===== src/rtl/lsu_pkg.sv =====
// Shared definitions for the load/store unit: widths, RV32I funct3 width
// codes, FSM state type and the request legality check.
package lsu_pkg;

  localparam int XLEN   = 32;
  localparam int STRB_W = XLEN / 8;

  // RV32I funct3 width/sign codes (loads use all five, stores only B/H/W)
  localparam logic [2:0] F3_B  = 3'b000;
  localparam logic [2:0] F3_H  = 3'b001;
  localparam logic [2:0] F3_W  = 3'b010;
  localparam logic [2:0] F3_BU = 3'b100;
  localparam logic [2:0] F3_HU = 3'b101;

  typedef enum logic [1:0] {
    IDLE = 2'd0,
    REQ  = 2'd1,
    WAIT = 2'd2,
    RESP = 2'd3
  } lsu_state_t;

  // A request is legal when funct3 names a width that exists for the access
  // direction and the address is naturally aligned for that width.
  function automatic logic f3_legal(input logic       we,
                                    input logic [2:0] f3,
                                    input logic [1:0] off);
    logic ok;
    case (f3)
      F3_B:    ok = 1'b1;
      F3_H:    ok = ~off[0];
      F3_W:    ok = (off == 2'b00);
      F3_BU:   ok = ~we;
      F3_HU:   ok = ~we & ~off[0];
      default: ok = 1'b0;
    endcase
    return ok;
  endfunction

endpackage


===== src/rtl/lsu_if.sv =====
// Bus bundles around the load/store unit: the core-facing request/response
// channel and the data-memory channel.
interface lsu_req_if;
  import lsu_pkg::*;

  logic            req_valid;
  logic            req_ready;
  logic            req_we;
  logic [2:0]      req_funct3;
  logic [XLEN-1:0] req_addr;
  logic [XLEN-1:0] req_wdata;
  logic            resp_valid;
  logic [XLEN-1:0] resp_rdata;
  logic            resp_err;

  // core side
  modport master (
    output req_valid, req_we, req_funct3, req_addr, req_wdata,
    input  req_ready, resp_valid, resp_rdata, resp_err
  );

  // load/store unit side
  modport slave (
    input  req_valid, req_we, req_funct3, req_addr, req_wdata,
    output req_ready, resp_valid, resp_rdata, resp_err
  );
endinterface

interface lsu_mem_if;
  import lsu_pkg::*;

  logic              mem_valid;
  logic              mem_ready;
  logic              mem_we;
  logic [XLEN-1:0]   mem_addr;
  logic [STRB_W-1:0] mem_wstrb;
  logic [XLEN-1:0]   mem_wdata;
  logic              mem_rvalid;
  logic [XLEN-1:0]   mem_rdata;

  // load/store unit side
  modport master (
    output mem_valid, mem_we, mem_addr, mem_wstrb, mem_wdata,
    input  mem_ready, mem_rvalid, mem_rdata
  );

  // memory side
  modport slave (
    input  mem_valid, mem_we, mem_addr, mem_wstrb, mem_wdata,
    output mem_ready, mem_rvalid, mem_rdata
  );
endinterface


===== src/rtl/lsu_align.sv =====
// Byte-lane steering for the load/store unit. Purely combinational:
// store data is replicated across lanes with matching strobes, load data
// is picked from its lane and sign- or zero-extended.
module lsu_align
  import lsu_pkg::*;
(
  input  logic [2:0]        funct3_i,
  input  logic [1:0]        off_i,
  input  logic [XLEN-1:0]   wdata_i,
  input  logic [XLEN-1:0]   rdata_i,
  output logic [STRB_W-1:0] wstrb_o,
  output logic [XLEN-1:0]   wdata_o,
  output logic [XLEN-1:0]   rdata_o
);

  logic [7:0]  ld_byte;
  logic [15:0] ld_half;

  assign ld_byte = rdata_i[{off_i, 3'b000} +: 8];
  assign ld_half = rdata_i[{off_i[1], 4'b0000} +: 16];

  // Store path: replicate the low byte/halfword into every lane so the
  // strobes alone select where it lands.
  always_comb begin
    wstrb_o = '0;
    wdata_o = wdata_i;
    case (funct3_i)
      F3_B: begin
        wdata_o = {4{wdata_i[7:0]}};
        wstrb_o = 4'b0001 << off_i;
      end
      F3_H: begin
        wdata_o = {2{wdata_i[15:0]}};
        wstrb_o = 4'b0011 << off_i;
      end
      F3_W: begin
        wstrb_o = 4'b1111;
      end
      default: begin
        wstrb_o = '0;
      end
    endcase
  end

  // Load path: extend the selected lane to a full register value.
  always_comb begin
    rdata_o = '0;
    case (funct3_i)
      F3_B:    rdata_o = {{24{ld_byte[7]}}, ld_byte};
      F3_H:    rdata_o = {{16{ld_half[15]}}, ld_half};
      F3_W:    rdata_o = rdata_i;
      F3_BU:   rdata_o = {24'h000000, ld_byte};
      F3_HU:   rdata_o = {16'h0000, ld_half};
      default: rdata_o = '0;
    endcase
  end

endmodule


===== src/rtl/lsu.sv =====
// Load/store unit: accepts one load/store from the core, performs a single
// word-aligned memory access and returns extended load data or an error.
// All outputs come from registers or the state decode, so nothing on the
// memory inputs reaches the response outputs combinationally.
module lsu
  import lsu_pkg::*;
(
  input  logic      clk,
  input  logic      rst_n,
  lsu_req_if.slave  req,
  lsu_mem_if.master mem
);

  lsu_state_t      state_q,  state_d;
  logic [XLEN-1:0] addr_q,   addr_d;
  logic [2:0]      funct3_q, funct3_d;
  logic            we_q,     we_d;
  logic [XLEN-1:0] wdata_q,  wdata_d;
  logic [XLEN-1:0] rdata_q,  rdata_d;
  logic            err_q,    err_d;

  logic [STRB_W-1:0] st_wstrb;
  logic [XLEN-1:0]   st_wdata;
  logic [XLEN-1:0]   ld_data;
  logic              in_req;

  lsu_align u_align (
    .funct3_i (funct3_q),
    .off_i    (addr_q[1:0]),
    .wdata_i  (wdata_q),
    .rdata_i  (mem.mem_rdata),
    .wstrb_o  (st_wstrb),
    .wdata_o  (st_wdata),
    .rdata_o  (ld_data)
  );

  // State and transaction registers; reset aborts any access in flight.
  always_ff @(posedge clk or negedge rst_n) begin
    if (!rst_n) begin
      state_q  <= IDLE;
      addr_q   <= '0;
      funct3_q <= '0;
      we_q     <= 1'b0;
      wdata_q  <= '0;
      rdata_q  <= '0;
      err_q    <= 1'b0;
    end else begin
      state_q  <= state_d;
      addr_q   <= addr_d;
      funct3_q <= funct3_d;
      we_q     <= we_d;
      wdata_q  <= wdata_d;
      rdata_q  <= rdata_d;
      err_q    <= err_d;
    end
  end

  // Next-state logic: accept, issue, wait for read data, respond.
  always_comb begin
    state_d  = state_q;
    addr_d   = addr_q;
    funct3_d = funct3_q;
    we_d     = we_q;
    wdata_d  = wdata_q;
    rdata_d  = rdata_q;
    err_d    = err_q;
    case (state_q)
      IDLE: begin
        if (req.req_valid) begin
          addr_d   = req.req_addr;
          funct3_d = req.req_funct3;
          we_d     = req.req_we;
          wdata_d  = req.req_wdata;
          rdata_d  = '0;
          if (f3_legal(req.req_we, req.req_funct3, req.req_addr[1:0])) begin
            err_d   = 1'b0;
            state_d = REQ;
          end else begin
            // illegal requests skip memory entirely
            err_d   = 1'b1;
            state_d = RESP;
          end
        end
      end
      REQ: begin
        if (mem.mem_ready) begin
          state_d = we_q ? RESP : WAIT;
        end
      end
      WAIT: begin
        if (mem.mem_rvalid) begin
          rdata_d = ld_data;
          state_d = RESP;
        end
      end
      RESP: begin
        state_d = IDLE;
      end
      default: begin
        state_d = IDLE;
      end
    endcase
  end

  assign in_req = (state_q == REQ);

  assign req.req_ready  = (state_q == IDLE);
  assign req.resp_valid = (state_q == RESP);
  assign req.resp_err   = (state_q == RESP) & err_q;
  assign req.resp_rdata = (state_q == RESP) ? rdata_q : '0;

  assign mem.mem_valid = in_req;
  assign mem.mem_we    = in_req & we_q;
  assign mem.mem_addr  = in_req ? {addr_q[XLEN-1:2], 2'b00} : '0;
  assign mem.mem_wstrb = (in_req && we_q) ? st_wstrb : '0;
  assign mem.mem_wdata = (in_req && we_q) ? st_wdata : '0;

endmodule


===== src/flat_wrapper.sv =====
// flat-port wrapper written by rule: the top's interface ports become plain ports
module lsu_flat import lsu_pkg::*;
  (clk, rst_n, req_req_valid, req_req_we, req_req_funct3, req_req_addr, req_req_wdata, req_req_ready, req_resp_valid, req_resp_rdata, req_resp_err, mem_mem_valid, mem_mem_we, mem_mem_addr, mem_mem_wstrb, mem_mem_wdata, mem_mem_ready, mem_mem_rvalid, mem_mem_rdata);
  lsu_req_if req_i ();
  lsu_mem_if mem_i ();
  input  logic clk;
  input  logic rst_n;
  input wire logic [$bits(req_i.req_valid)-1:0] req_req_valid;
  input wire logic [$bits(req_i.req_we)-1:0] req_req_we;
  input wire logic [$bits(req_i.req_funct3)-1:0] req_req_funct3;
  input wire logic [$bits(req_i.req_addr)-1:0] req_req_addr;
  input wire logic [$bits(req_i.req_wdata)-1:0] req_req_wdata;
  output wire logic [$bits(req_i.req_ready)-1:0] req_req_ready;
  output wire logic [$bits(req_i.resp_valid)-1:0] req_resp_valid;
  output wire logic [$bits(req_i.resp_rdata)-1:0] req_resp_rdata;
  output wire logic [$bits(req_i.resp_err)-1:0] req_resp_err;
  output wire logic [$bits(mem_i.mem_valid)-1:0] mem_mem_valid;
  output wire logic [$bits(mem_i.mem_we)-1:0] mem_mem_we;
  output wire logic [$bits(mem_i.mem_addr)-1:0] mem_mem_addr;
  output wire logic [$bits(mem_i.mem_wstrb)-1:0] mem_mem_wstrb;
  output wire logic [$bits(mem_i.mem_wdata)-1:0] mem_mem_wdata;
  input wire logic [$bits(mem_i.mem_ready)-1:0] mem_mem_ready;
  input wire logic [$bits(mem_i.mem_rvalid)-1:0] mem_mem_rvalid;
  input wire logic [$bits(mem_i.mem_rdata)-1:0] mem_mem_rdata;
  assign req_i.req_valid = req_req_valid;
  assign req_i.req_we = req_req_we;
  assign req_i.req_funct3 = req_req_funct3;
  assign req_i.req_addr = req_req_addr;
  assign req_i.req_wdata = req_req_wdata;
  assign req_req_ready = req_i.req_ready;
  assign req_resp_valid = req_i.resp_valid;
  assign req_resp_rdata = req_i.resp_rdata;
  assign req_resp_err = req_i.resp_err;
  assign mem_mem_valid = mem_i.mem_valid;
  assign mem_mem_we = mem_i.mem_we;
  assign mem_mem_addr = mem_i.mem_addr;
  assign mem_mem_wstrb = mem_i.mem_wstrb;
  assign mem_mem_wdata = mem_i.mem_wdata;
  assign mem_i.mem_ready = mem_mem_ready;
  assign mem_i.mem_rvalid = mem_mem_rvalid;
  assign mem_i.mem_rdata = mem_mem_rdata;
  lsu u_core (.clk(clk), .rst_n(rst_n), .req(req_i), .mem(mem_i));
endmodule

===== config.mk =====
export PLATFORM = asap7
export DESIGN_NAME = lsu_flat
export DESIGN_NICKNAME = d
export VERILOG_FILES = /design/src/rtl/lsu_pkg.sv /design/src/rtl/lsu_if.sv /design/src/rtl/lsu_align.sv /design/src/rtl/lsu.sv /design/src/flat_wrapper.sv
export SDC_FILE = /design/constraint.sdc
export NUM_CORES = 1
export LEC_CHECK = 0
export BUFFER_PORTS_ARGS = -buffer_cell BUFx2_ASAP7_75t_R
export CAP_MARGIN = 25
export CORE_MARGIN = 1.2
export CORE_UTILIZATION = 40
export CORNER = BC
export CTS_BUF_LIST = BUFx4_ASAP7_75t_R BUFx8_ASAP7_75t_R BUFx16f_ASAP7_75t_R
export CTS_CLUSTER_SIZE = 28
export DETAILED_ROUTE_END_ITERATION = 12
export PLACE_DENSITY = 0.65
export SLEW_MARGIN = 0
export SYNTH_ARGS = -nofsm -noshare
export SYNTH_HDL_FRONTEND = slang
export SYNTH_HIERARCHICAL = 1
export SYNTH_MINIMUM_KEEP_SIZE = 0
export SYNTH_SLANG_ARGS = --single-unit

===== constraint.sdc =====
# times in ps, capacitances in fF
create_clock -name clk -period 220 [get_ports clk]
set_clock_uncertainty 10 [all_clocks]
set_input_delay 22 -clock clk [delete_from_list [all_inputs] [get_ports clk]]
set_output_delay 22 -clock clk [all_outputs]
set_load 5 [all_outputs]

===== asap7_excerpts/config.mk =====
# From asap7/config.mk (excerpt)
# A value set with ?= is a default, which the design's own settings replace.
export DONT_USE_CELLS          = *x1p*_ASAP7* *xp*_ASAP7*
export DONT_USE_CELLS          += SDF* ICG*
export MIN_ROUTING_LAYER       ?= M2
export MIN_CLK_ROUTING_LAYER   ?= M4
export MAX_ROUTING_LAYER       ?= M7

===== asap7_excerpts/tech.lef =====
# From asap7/lef/asap7_tech_1x_201209.lef (excerpt)
LAYER M2
  TYPE ROUTING ;
  DIRECTION HORIZONTAL ;
  WIDTH 0.018 ;
  PITCH 0.045 0.036 ;
END M2
LAYER M3
  TYPE ROUTING ;
  DIRECTION VERTICAL ;
  PITCH 0.036 ;
  WIDTH 0.018 ;
END M3
LAYER M4
  TYPE ROUTING ;
  DIRECTION HORIZONTAL ;
  PITCH 0.048 ;
  WIDTH 0.024 ;
END M4
LAYER M5
  TYPE ROUTING ;
  DIRECTION VERTICAL ;
  PITCH 0.048 ;
  WIDTH 0.024 ;
END M5
LAYER M6
  TYPE ROUTING ;
  DIRECTION HORIZONTAL ;
  PITCH 0.064 ;
  WIDTH 0.032 ;
END M6
LAYER M7
  TYPE ROUTING ;
  DIRECTION VERTICAL ;
  PITCH 0.064 ;
  WIDTH 0.032 ;
  TYPE ROUTING ;
  DIRECTION VERTICAL ;
END M7
# From asap7/lef/asap7sc7p5t_28_R_1x_220121a.lef (excerpt)
SITE asap7sc7p5t
  CLASS CORE ;
  SIZE 0.054 BY 0.270 ;
END asap7sc7p5t

===== asap7_excerpts/setRC.tcl =====
# From asap7/setRC.tcl (excerpt)
# kohm/um and fF/um, for estimates until the routed wires are extracted.
set_layer_rc -layer M2 -resistance 4.62311E-02 -capacitance 1.84542E-01
set_layer_rc -layer M3 -resistance 3.63251E-02 -capacitance 1.53955E-01
set_layer_rc -layer M4 -resistance 2.03083E-02 -capacitance 1.89434E-01
set_layer_rc -layer M5 -resistance 1.93005E-02 -capacitance 1.71593E-01
set_layer_rc -layer M6 -resistance 1.18619E-02 -capacitance 1.76146E-01
set_layer_rc -layer M7 -resistance 1.25311E-02 -capacitance 1.47030E-01
set_wire_rc -signal -resistance 3.23151E-02 -capacitance 1.73323E-01
set_wire_rc -clock -resistance 5.13971E-02 -capacitance 1.44549E-01

===== asap7_excerpts/cells.lib =====
/* Parts of the Liberty data used for synthesis and timing (excerpt, values as in the source). It
   holds, for a selection of cell families, the type with the most instances after synthesis of the
   first run. Some cells of the worst setup path after layout of the first run are included. Delay
   tables are given for some arcs of that path, cut to the rows and columns near its slews and
   loads. Further tables are examples, with their first few index points only. Units and nominal
   conditions, the same in each file, are given once. Everything else is left out. */
/* asap7/lib/NLDM/asap7sc7p5t_INVBUF_RVT_FF_nldm_220122.lib.gz */
library (asap7sc7p5t_INVBUF_RVT_FF_nldm_211120) {
  delay_model : table_lookup;
  capacitive_load_unit (1,ff);
  leakage_power_unit : "1pW";
  time_unit : "1ps";
  voltage_unit : "1V";
  nom_temperature : 0;
  nom_voltage : 0.77;
  operating_conditions (PVT_0P77V_0C) {
    process : 1;
    temperature : 0;
    voltage : 0.77;
  }
  lu_table_template (delay_template_7x7_x1) {
    variable_1 : input_net_transition;
    variable_2 : total_output_net_capacitance;
  }
  cell (BUFx6f_ASAP7_75t_R) {
    area : 0.1458;
    pin (Y) {
      direction : output;
      function : "A";
      timing () {
        related_pin : "A";
        timing_sense : positive_unate;
        timing_type : combinational;
        cell_fall (delay_template_7x7_x1) {
          index_1 ("10, 20, 40");
          index_2 ("2.88, 5.76, 11.52, 23.04");
          values ( \
            "13.3651, 14.9841, 17.745, 22.5971", \
            "16.4406, 18.0847, 20.795, 25.6444", \
            "20.8547, 22.59, 25.426, 30.38" \
          );
        }
      }
    }
    pin (A) {
      direction : input;
      capacitance : 1.33316;
    }
  }
  cell (INVx1_ASAP7_75t_R) {
    area : 0.04374;
    leakage_power () {
      value : 32.6162;
    }
    pin (Y) {
      direction : output;
      function : "!A";
    }
    pin (A) {
      direction : input;
      capacitance : 0.683716;
    }
  }
  cell (INVx2_ASAP7_75t_R) {
    area : 0.05832;
    pin (Y) {
      direction : output;
      function : "!A";
      timing () {
        related_pin : "A";
        timing_sense : negative_unate;
        timing_type : combinational;
        cell_fall (delay_template_7x7_x1) {
          index_1 ("10, 20");
          index_2 ("1.44, 2.88, 5.76");
          values ( \
            "5.5889, 7.70026, 11.1566", \
            "7.02784, 9.84565, 14.151" \
          );
        }
      }
    }
    pin (A) {
      direction : input;
      capacitance : 1.32045;
    }
  }
}
/* asap7/lib/NLDM/asap7sc7p5t_SIMPLE_RVT_FF_nldm_211120.lib.gz */
library (asap7sc7p5t_SIMPLE_RVT_FF_nldm_250407) {
  lu_table_template (delay_template_7x7) {
    variable_1 : input_net_transition;
    variable_2 : total_output_net_capacitance;
  }
  power_lut_template (power_template_7x7) {
    variable_1 : input_transition_time;
    variable_2 : total_output_net_capacitance;
  }
  cell (AND2x2_ASAP7_75t_R) {
    area : 0.08748;
    cell_leakage_power : 91.3895;
    leakage_power () {
      value : 91.3895;
    }
    pin (Y) {
      direction : output;
      function : "(A * B)";
    }
    pin (A) {
      direction : input;
      capacitance : 0.565527;
    }
    pin (B) {
      direction : input;
      capacitance : 0.577011;
    }
  }
  cell (NOR2x1_ASAP7_75t_R) {
    area : 0.08748;
    cell_leakage_power : 45.8729;
    leakage_power () {
      value : 45.8729;
    }
    pin (Y) {
      direction : output;
      function : "(!A * !B)";
      timing () {
        related_pin : "B";
        timing_sense : negative_unate;
        timing_type : combinational;
        cell_rise (delay_template_7x7) {
          index_1 ("5, 10, 20, 40");
          index_2 ("0.72, 1.44, 2.88");
          values ( \
            "5.97304, 7.93538, 11.7201", \
            "7.35075, 9.4301, 13.2457", \
            "9.11875, 11.9025, 16.3684", \
            "11.4874, 15.1058, 20.9371" \
          );
        }
      }
      internal_power () {
        related_pin : "B";
        rise_power (power_template_7x7) {
          index_1 ("5, 10, 20");
          index_2 ("0.72, 1.44, 2.88");
          values ( \
            "0.582777, 0.596245, 0.607077", \
            "0.567803, 0.578972, 0.593691", \
            "0.565157, 0.570824, 0.580211" \
          );
        }
      }
    }
    pin (A) {
      direction : input;
      capacitance : 1.08944;
    }
    pin (B) {
      direction : input;
      capacitance : 1.10419;
    }
  }
  cell (OR3x1_ASAP7_75t_R) {
    area : 0.08748;
    pin (Y) {
      direction : output;
      function : "(A) + (B) + (C)";
      timing () {
        related_pin : "A";
        timing_sense : positive_unate;
        timing_type : combinational;
        cell_fall (delay_template_7x7) {
          index_1 ("5, 10");
          index_2 ("1.44, 2.88");
          values ( \
            "20.5635, 24.8166", \
            "21.7854, 26.045" \
          );
        }
      }
    }
    pin (A) {
      direction : input;
      capacitance : 0.653695;
    }
    pin (B) {
      direction : input;
      capacitance : 0.613187;
    }
    pin (C) {
      direction : input;
      capacitance : 0.646268;
    }
  }
}
/* asap7/lib/NLDM/asap7sc7p5t_SEQ_RVT_FF_nldm_220123.lib */
library (asap7sc7p5t_SEQ_RVT_FF_nldm_220123) {
  power_lut_template (passive_power_template_7x1) {
    variable_1 : input_transition_time;
  }
  cell (DFFASRHQNx1_ASAP7_75t_R) {
    area : 0.37908;
    leakage_power () {
      value : 190.671;
    }
    pin (QN) {
      direction : output;
      function : "IQN";
    }
    pin (CLK) {
      direction : input;
      capacitance : 0.503152;
      internal_power () {
        when : "(!D * !RESETN * !SETN * !QN)";
        rise_power (passive_power_template_7x1) {
          index_1 ("5, 10, 20");
          values ( \
            "0.3345, 0.32966, 0.324972" \
          );
        }
      }
    }
    pin (D) {
      direction : input;
      capacitance : 0.623429;
    }
    pin (RESETN) {
      direction : input;
      capacitance : 0.802909;
    }
    pin (SETN) {
      direction : input;
      capacitance : 1.16446;
    }
    ff (IQN,IQNN) {
      clear : "!SETN";
      clocked_on : "CLK";
      next_state : "!D";
      preset : "!RESETN";
    }
  }
}

; The excerpt's cells in the synthesized netlist of the first run
[synth_cell_usage]
columns = cell, count, area_um2
row1 = NOR2x1, 104, 9.098
row2 = DFFASRHQNx1, 103, 39.045
row3 = AND2x2, 97, 8.486
row4 = INVx1, 92, 4.024
row5 = BUFx6f, 11, 1.604
row6 = INVx2, 2, 0.117
row7 = OR3x1, 1, 0.087
row8 = types not in the excerpt (25), 278, 29.452
row9 = total, 688, 91.912

; Worst setup path after layout of the first run, arc by arc
; Extracted parasitics: loads include the wires, and delays are computed at the effective capacitance, not at the whole load.
[layout_launch]
path_kind = register to output
launch_clock_arrival_ps = 48.7
[layout_arcs]
columns = cell, arc, edge_in_out, input_wire_delay_ps, in_slew_ps, load_cap_fF, arc_delay_ps
row1 = DFFASRHQNx1, CLK -> QN, rise -> rise, 0.0, 21.6, 1.43, 44.9
row2 = INVx2, A -> Y, rise -> fall, 0.1, 18.2, 3.72, 10.5
row3 = BUFx3, A -> Y, fall -> fall, 0.2, 13.9, 2.69, 16.3
row4 = OR3x1, A -> Y, fall -> fall, 0.3, 8.2, 2.65, 24.8
row5 = BUFx6f, A -> Y, fall -> fall, 0.3, 18.4, 11.04, 19.2
row6 = NOR2x1, B -> Y, fall -> rise, 1.4, 14.8, 0.71, 8.2
row7 = AO21x1, B -> Y, rise -> rise, 0.1, 10.1, 0.81, 12.1
row8 = AND2x2, A -> Y, rise -> rise, 0.1, 8.5, 2.17, 16.5
row9 = BUFx6f, A -> Y, rise -> rise, 0.2, 10.7, 5.28, 14.1
[layout_capture]
arrival_ps = 218.5
t_required_ps = 188.0
setup_slack_ps = -30.5

==> results.ini, run 1 <==
[setup_path]
criticalPathCategory=register to primary output
worstPathMaxFanout=8
reg2regPathDepth=7
end_kind=primary output
start_kind=register
arrival_ps=218
cp.required_ps=188

[sta]
setup-tns-final_ps=-1284
slew_violations=0
worst_slack_ps=-30.5
hold_viol_final=0
final_period_minus_worst_setup_slack_ps=250
grt_setup_unrepaired=yes
setup_violations=92
worst_slew_pin_slew_ps=85.1
slew_headroom_pct=73.4
finalCritPeriodShare_pct=114
fmax_mhz=3990

[grt]
grtUsageTotal_pct=10.0
grt_pass1_vias=7807
overflow=0
grt_max_degree=45
grt_pass1_wl_mm=3.94

[yosys]
syn_inst=688
netlist_area_um2=91.9
seq_area_frac_synth_pct=42.5
synth_seq_cells=103
yosys.area.top_type=DFFASRHQNx1
yosys.area_share.simple_pct=22.3
synth_xor_area_share_pct=0
synthAdderAreaFrac_pct=0
synth_comb_area_leader=compound AO/OA/AOI/OAI gates
synth.area.top_cells=DFFASRHQNx1 (42%), NOR2x1 (9.9%), AND2x2 (9.2%)
avgSynthCellArea_um2=0.134
synth_cell_types=32
ys_warn_count=34
synth_compound_area_share_pct=24.2
synth_top_area_share_pct=42.5

[die]
die-area_um2=308
core-area_um2=224
die_y_um=17.6
initial_core_util_pct=41.1
fp.dieW_um=17.6
io_pins=210
rows=55

[clocking]
clockBufferDepth=2
htreeDepth=3
cts_tree=built
numCtsBuffers=9
clockRootBuffer=BUFx4
path_clk_slew_ps=26
worstSkewPairLatency_ps=49
clkSinkCount=103

[route]
routed_wl_mm=2.71
wl_m4_um=274
via_count=8421
viasPerCell=6.30
routed.top_layer=M5
m3WireLength_mm=1.38
drc=0
m2_length_um=930
postRouteAntennaNets=0
wl_per_cell_um=2.03
drt_pre_antenna_iters=4
drt_iter0_markers=203

[flow_run]
drv_cap=0

[pwr]
p_leak_uw=0.0863
p_per_area_nw_per_um2=35600
ir_drop_mv=11.5

[final_layout]
stdcell_count=1336
layout.nets=1326
antenna_cells=0
fin_util_pct=64.9
drive_gt1_share_pct=63.7
synthToLayoutAreaGrowth_pct=57.9

[min_path]
hold_path.class=input port to register
min_path_cells=4

[place]
dp.cells=1080
globalplace.congestion=0.553
hpwl_mm=1.77
io_buffers=207
dp_slack_ps=2.75

[outcome]
violations=negative setup slack
status=complete, but fails checks

-- path summary, 6_finish.rpt --
kind / startpoint / end / slack [ps]
worst max-delay path: u_core/funct3_q[1] / mem_mem_wdata[8] / -30
worst min-delay path: mem_mem_rdata[27] / u_core/rdata_q[27] / 3
max in group asynchronous: rst_n / u_core/wdata_q[14] / 158
worst max register to register: u_core/addr_q[1] / u_core/rdata_q[30] / 6
worst min register to register: u_core/wdata_q[31] / u_core/wdata_q[31] / 40
min in group asynchronous: rst_n / u_core/addr_q[12] / 9
-- cells in the mapped netlist --
library cell,count
AND2x4,2
BUFx12f,1
OR4x1,1
BUFx6f,11
OR2x2,2
NAND2x1,12
AO22x1,24
AO21x1,35
AO22x2,10
OA21x2,14
AO21x2,68
AO222x2,11
INVx1,92
OR3x1,1
DFFASRHQNx1,103
TIEHIx1,1
NOR2x2,1
BUFx4f,2
BUFx2,37
AO32x1,5
AND3x2,1
NAND3x1,1
AO221x1,17
BUFx3,13
OA211x2,8
OA22x2,1
OAI21x1,1
AND3x1,9
TIELOx1,1
NOR2x1,104
INVx2,2
AND2x2,97
-- layer usage --
layer	vias up	GRT usage [%]
M7	-	0
M6	0	0
M5	0	3.06
M4	135	3.29
M3	593	21.0
M2	4497	21.4
M1	3196	-
-- cell usage in the layout, fill, tap and decap left out, types with 3 or more instances in the layout --
master	count
AO22x2	10
OA211x2	8
NAND2x1	10
AND2x4	14
NOR2x2	52
INVx1	83
AO32x1	5
NOR2x1	53
AND3x1	7
BUFx12f	10
INVx4	3
INVx3	3
TIEHIx1	103
BUFx6f	105
AO21x1	34
AO21x2	69
BUFx4	10
AND2x2	85
OA21x2	14
BUFx2	312
DFFASRHQNx1	103
AO22x1	24
AO222x2	11
INVx2	9
AO221x1	17
BUFx3	54
-- flip-flops by register name (all words and copies together), names as in the netlist --
name	count
u_core/addr_q	32
u_core/rdata_q	32
u_core/wdata_q	32
u_core/funct3_q	3
u_core/state_q	2
u_core/err_q	1
u_core/we_q	1
-- critical path, stage by stage (launching register included) --
cell	delay (ps)
DFFASRHQNx1	45
INVx2	11
BUFx3	16
OR3x1	25
BUFx6f	19
NOR2x1	8
AO21x1	12
AND2x2	17
BUFx6f	14
-- kinds of logic after synthesis --
family,Yosys count
and+or+nand+nor,231
AOI/OAI and AO/OA,194
buffers and inverters,158
DFF,103
other,2
-- where the power goes --
| part | leakage [µW] | switching, µW | internal [µW] |
|---|---|---|---|
| Combinational | 0.0736 | 1580 | 1790 |
| Clock | 0.00115 | 261 | 127 |
| Sequential | 0.0115 | 273 | 1140 |
-- cell type report --
type                    count  area (µm²)
fillers                  1125        78.6
multi-input cells         425        46.8
repair buffers            483        45.6
flip-flops and latches    103        39.0
tie cells                 105        4.59
inverters                  94        4.32
well taps                 110        3.21
clock buffers              10        1.02
clock inverters             6       0.525
-- per-stage QoR --
| step | hold WS [ps] | area (µm²) | total power, µW |
|---|---|---|---|
| floorplan | -4.90 | 96.4 | 3610 |
| global placement | 18.2 | 112 | 3950 |
| detailed placement | 18.4 | 112 | 3960 |
| CTS | 0.0356 | 135 | 4740 |
| global route | 0.549 | 145 | 5340 |
| finish | 2.84 | 145 | 5170 |
-- timing repair --
action                                 CTS  global route
endpoints found under the hold margin  112             5
gates cloned                             5             5
setup buffers                           19             8
gates resized for setup                178           232
hold buffers                           201             4
setup endpoints to repair               97           183
pin swaps                               11             9
Note: power is estimated with default switching activity, not from simulation.
==> run 2: changes to the inputs <==
- CAP_MARGIN: 25 -> default
- PLACE_DENSITY: 0.65 -> 0.66
- REMOVE_ABC_BUFFERS: default -> 1
==> run 2 against run 1 <==
Compared with the run above:
- the run still ends with negative setup slack unresolved
- die area stayed put
- first-iteration DRC count is 25% lower
- non-clock buffer count is 4 higher
- worst hold slack worse by 0.94 ps
- sequential share of layout area is 0.46 points lower
- clock power is 6.2% higher
- count of clock-buffer cells in the layout is 1 lower
- combinational power is 4% higher
==> results.ini, run 2 (synthesized netlist as in run 1, its figures left out) <==
[clocking]
cts_tree=built
htreeDepth=3  ; unchanged
clockRootBuffer=BUFx4
numCtsBuffers=9  ; unchanged
clockBufferDepth=2  ; unchanged
clkSinkCount=103  ; unchanged
worstSkewPairLatency_ps=51  ; +2 ps
path_clk_slew_ps=24  ; -2 ps

[place]
dp_slack_ps=5.91  ; +3.17 ps
globalplace.congestion=0.553  ; unchanged
hpwl_mm=1.67  ; -5.6%
io_buffers=207  ; unchanged
dp.cells=1076  ; -0.37%

[final_layout]
fillerInstances=1088  ; -3.3%
drive_gt1_share_pct=64.7  ; +1.0 points
layout.nets=1330  ; +0.30%
final_cell_mix=BUFx2 (323), BUFx6f (113), DFFASRHQNx1 (103), TIEHIx1 (103), INVx1 (84)
fin_util_pct=66.0  ; +1.1 points
reg_top3=u_core/addr_q: 32 flops, u_core/rdata_q: 32 flops, u_core/wdata_q: 32 flops
stdcell_count=1340  ; +0.30%
final_common_cell=BUFx2
antenna_cells=0  ; unchanged
synthToLayoutAreaGrowth_pct=60.7

[outcome]
status=complete, but fails checks
violations=negative setup slack

[die]
initial_core_util_pct=41.1  ; unchanged
rows=55  ; unchanged
core-area_um2=224  ; unchanged
fp.dieW_um=17.6  ; unchanged
die_y_um=17.6  ; unchanged
die-area_um2=308  ; unchanged
io_pins=210  ; unchanged

[setup_path]
worstPathMaxFanout=6  ; -2
worst-path-buf-inv=4  ; unchanged
start_kind=register
cp.required_ps=188  ; about the same
end_kind=primary output
arrival_ps=222  ; +4 ps
path_delay_family=buffers and inverters
criticalPathCategory=register to primary output
timing.critical_path.mode_cell=BUFx6f
crit_chain=INVx2, BUFx6f, OR3x2, BUFx6f, NOR2x1, AO21x1, AND2x2, BUFx6f
slowest_stage=DFFASRHQNx1
slowest_delay_ps=45  ; about the same

[pwr]
p_per_area_nw_per_um2=36100  ; +1.4%
total_power_uw=5340  ; +3.2%
p_leak_uw=0.0891  ; +3.3%
ir_drop_mv=11.2  ; -3.0%

[sta]
fmax_mhz=3930  ; -1.6%
finalCritPeriodShare_pct=116  ; +1.8 points
slew_headroom_pct=74.3  ; +0.94 points
final_period_minus_worst_setup_slack_ps=254  ; +4.02 ps
slew_violations=0  ; unchanged
hold_viol_final=0  ; unchanged
timing.hold.ws_ps=1.91  ; -0.936 ps
worst_slack_ps=-34.5  ; -4.02 ps
setup_violations=97  ; +5.4%
worst_slew_pin_slew_ps=82.2  ; -2.99 ps
grt_setup_unrepaired=yes

[route]
drt_iter0_markers=153  ; -25%
via_count=8534  ; +1.3%
postRouteAntennaNets=0  ; unchanged
drt_pre_antenna_iters=4  ; unchanged
drc=0  ; unchanged
routed_wl_mm=2.72  ; +0.67%
viasPerCell=6.37  ; +1.0%
wl_per_cell_um=2.03  ; +0.36%

[grt]
grt_pass1_wl_mm=4.04  ; +2.6%
grt_max_degree=46  ; +2.2%
overflow=0  ; unchanged
grt_pass1_vias=7865  ; +0.74%
grtUsageTotal_pct=10.2  ; +0.22 points

[min_path]
hold_path.class=input port to register

[flow_run]
drv_cap=0  ; unchanged

## run 2: report_power, final
part | switching (µW) | internal (µW) | total, µW
registers | 292 | 1140 | 1430
clock network | 283 | 128 | 412
logic | 1630 | 1870 | 3490
## run 2: metrics by stage
stage / cell area (µm²) / TNS [ps]
after detailed placement: 112 / 0
final: 148 / -1268
after CTS: 140 / -1112
after global routing: 148 / -1988
after global placement: 112 / 0
after floorplan: 90.5 / -12200
## run 2: worst paths after layout
kind | start | to | slack (ps) | depth (start not counted)
min reg2reg | u_core/we_q | u_core/state_q[0] | 38 | 2
max | u_core/funct3_q[1] | mem_mem_wdata[12] | -34 | 8
max in group asynchronous | rst_n | u_core/rdata_q[20] | 154 | 5
min | mem_mem_ready | u_core/state_q[0] | 2 | 5
max reg2reg | u_core/funct3_q[1] | u_core/rdata_q[23] | 6 | 8
min in group asynchronous | rst_n | u_core/addr_q[30] | 5 | 5
## run 2: final cells by class
cell class | count | area [µm²] | share of cell area, %
Multi-Input combinational cell | 425 | 47.6 | 32.2
Timing Repair Buffer | 487 | 47.0 | 31.9
Sequential cell | 103 | 39.0 | 26.4
Tie cell | 105 | 4.59 | 3.11
Inverter | 94 | 4.30 | 2.91
Tap cell | 110 | 3.21 | 2.17
Clock inverter | 7 | 0.962 | 0.652
Clock buffer | 9 | 0.919 | 0.622
## run 2: metal layers
metal | vias up | GRT usage (%) | routed length (µm)
M3 | 616 | 19.9 | 1320
M1 | 3204 | - | -
M2 | 4607 | 23.1 | 973
M4 | 107 | 4.50 | 329
M5 | 0 | 2.76 | 102
M7 | - | 0 | 0
M6 | 0 | 0 | 0
## run 2: worst register-to-register path: stages (launching register included)
cell and delay (ps):
DFFASRHQNx1 45, INVx2 10, BUFx6f 16, BUFx3 17
NOR2x1 9, AO22x2 36, BUFx6f 22, AO221x1 21
AO22x2 16
## run 2: timing repair
item / in CTS / in global routing
setup endpoints to repair: 102 / 120
pin swaps: 9 / 12
gates cloned: 12 / 3
setup buffers: 19 / 3
endpoints found under the hold margin: 158 / 2
resized for setup: 254 / 192
hold buffers: 211 / 1
==> run 3: changes to the inputs <==
- ABC_AREA: default -> 1
- CORE_MARGIN: 1.2 -> default
- PLACE_DENSITY: 0.66 -> 0.65
==> run 3 against run 2 <==
Compared with the run above:
- the flow still finishes with violations (negative setup slack)
- design area up 7.9%
- global-route usage down 0.16 points
- register-to-register slack worse by 9.8 ps
- core utilization down 3.8 points
- worst setup slack worse by 5.4 ps
- flip-flop and latch count unchanged
- non-clock buffer count up 58
- critical endpoint is now mem_mem_wdata[10]
- largest power group unchanged
==> results.ini, run 3 <==
[final_layout]
layout.nets=1531  ; +15%
synthToLayoutAreaGrowth_pct=52.9
final_area_um2=159  ; +7.9%
final_common_cell=BUFx2
fin_util_pct=62.2  ; -3.8 points
final_cell_mix=BUFx2 (355), NOR2x1 (111), BUFx3 (103), DFFASRHQNx1 (103), TIEHIx1 (103)
drive_gt1_share_pct=50.7  ; -14 points
reg_top3=u_core/addr_q: 32 flops, u_core/rdata_q: 32 flops, u_core/wdata_q: 32 flops
antenna_cells=0  ; unchanged

[sta]
fmax_mhz=3850  ; -2.1%
hold_viol_final=0  ; unchanged
slew_violations=0  ; unchanged
setup_violations=90  ; -7.2%
finalCritPeriodShare_pct=118  ; +2.5 points
timing.hold.ws_ps=1.60  ; -0.308 ps
setup-tns-final_ps=-1570  ; -302 ps
final_period_minus_worst_setup_slack_ps=260  ; +5.40 ps
worst_slack_ps=-39.9  ; -5.40 ps
slew_headroom_pct=73.0  ; -1.3 points
grt_setup_unrepaired=yes
worst_slew_pin_slew_ps=86.3  ; +4.17 ps

[pwr]
p_leak_uw=0.0918  ; +3.0%
p_per_area_nw_per_um2=39600  ; +9.6%
total_power_uw=6310  ; +18%
ir_drop_mv=12.7  ; +14%

[setup_path]
slowest_delay_ps=49  ; +4 ps
cp.required_ps=188  ; about the same
crit_chain=INVx2, NOR2x2, NAND2x2, BUFx6f, NOR2x1, AO21x1, AND3x1, BUFx3
criticalPathCategory=register to primary output
path_delay_family=simple AND/OR/NAND/NOR gates
start_kind=register
worstPathMaxFanout=8  ; +2
end_kind=primary output
worst-path-buf-inv=3  ; -1
arrival_ps=228  ; +5 ps
slowest_stage=DFFASRHQNx1

[clocking]
cts_tree=built
clkSinkCount=103  ; unchanged
path_clk_slew_ps=27  ; +3 ps
clockRootBuffer=BUFx4
htreeDepth=3  ; unchanged
clockBufferDepth=2  ; unchanged
numCtsBuffers=9  ; unchanged
worstSkewPairLatency_ps=50  ; about the same

[yosys]
ys_top_cells_by_count=NOR2x1 (153), DFFASRHQNx1 (103), NAND2x1 (100)
syn_inst=831  ; +21%
ys.flop_type=DFFASRHQNx1
synth_most_common_cell=NOR2x1
ys_warn_count=34  ; unchanged
synth.area.top_cells=DFFASRHQNx1 (37%), NOR2x1 (13%), NAND2x1 (8.4%)
async_flop_share_pct=100  ; unchanged
synth_cell_types=27  ; -16%
netlist_area_um2=104  ; +13%
seq_area_frac_synth_pct=37.5  ; -5.0 points
synth_top_area_share_pct=37.5  ; -5.0 points
yosys.area.top_type=DFFASRHQNx1
synth_seq_cells=103  ; unchanged
avgSynthCellArea_um2=0.125  ; -6.1%

[route]
m3WireLength_mm=1.45  ; +9.9%
m2_length_mm=1.05  ; +8.3%
wl_m4_um=329  ; unchanged
via_count=9483  ; +11%
drt_iter0_markers=196  ; +28%
routed_wl_mm=2.93  ; +7.6%
drc=0  ; unchanged
wl_per_cell_um=1.89  ; -7.0%
postRouteAntennaNets=0  ; unchanged
drt_pre_antenna_iters=4  ; unchanged
viasPerCell=6.12  ; -3.9%

[die]
io_pins=210  ; unchanged
die_y_um=18.1  ; +3.3%
core-area_um2=256  ; +15%
fp.dieW_um=18.1  ; +3.3%
rows=59  ; +7.3%
die-area_um2=329  ; +6.8%
initial_core_util_pct=40.7  ; -0.42 points

[outcome]
violations=negative setup slack
status=complete, but fails checks

[place]
io_buffers=207  ; unchanged
globalplace.congestion=0.567  ; +2.5%
place_area_um2=125  ; +12%
hpwl_mm=1.81  ; +8.4%

[grt]
grt_pass1_wl_mm=4.31  ; +6.8%
grt_pass1_vias=9033  ; +15%
grt_max_degree=49  ; +6.5%
overflow=0  ; unchanged
grtUsageTotal_pct=10.1  ; -0.16 points

[flow_run]
drv_cap=0  ; unchanged

[min_path]
hold_path.class=input port to asynchronous set/reset pin

-- run 3: layout make-up --
cell class	instances	area [µm²]
clock inverter	7	1.63
sequential	103	39.0
tap	118	3.44
timing repair buffer	545	48.9
fill	1341	97.0
tie	105	4.59
clock buffer	9	0.919
multi-input combinational	559	56.0
inverter	103	4.86
-- run 3: report_power, final --
part	total, µW	switching [µW]	internal, µW
Combinational	4410	2270	2130
Clock	426	294	133
Sequential	1480	323	1160
-- run 3: repair_timing --
action,CTS,global route
gates cloned,7,11
pin swaps,7,22
resized for setup,166,120
endpoints found under the hold margin,124,0
hold buffers,244,0
setup buffers,20,15
setup endpoints to repair,105,159
-- run 3: worst paths after layout --
path	start	end	slack, ps	cells after the start
max	u_core/funct3_q[2]	mem_mem_wdata[10]	-40	8
min	rst_n	u_core/wdata_q[14]	2	4
max reg2reg	u_core/state_q[1]	u_core/wdata_q[1]	-3	9
min reg2reg	u_core/rdata_q[14]	u_core/rdata_q[14]	30	1
max in group asynchronous	rst_n	u_core/funct3_q[1]	158	4
min in group clk	mem_mem_rdata[2]	u_core/rdata_q[2]	2	6
-- run 3: cell families (layout without fill, tap and decap cells) --
logic type             count (synthesis)  in the layout  synth area share (%)
AO/OA/AOI/OAI                        161            161                  16.4
buffers and inverters                167            664                  11.2
flip-flops                           103            103                  37.5
other                                  2            105                0.0839
AND/OR/NAND/NOR                      398            398                  34.8
-- run 3: routing by layer --
| layer | track usage [%] | part of all wire (%) | vias up |
|---|---|---|---|
| M7 | 0 | 0 | - |
| M6 | 0 | 0 | 0 |
| M5 | 2.54 | 3.3 | 0 |
| M3 | 20.5 | 49 | 618 |
| M4 | 3.61 | 11 | 106 |
| M1 | - | - | 3677 |
| M2 | 22.6 | 36 | 5082 |
-- run 3: per-stage QoR --
step,cells,worst slack [ps]
after floorplan,870,-150
after global placement,1237,1.28
after detailed placement,1237,-0.124
after CTS,1524,-40.4
after global routing,1549,-48.2
final,1549,-39.9
-- run 3: tightest hold or removal path: cells and delay by family --
kind | cells | cell delay [ps]
buffers and inverters | 4 | 63
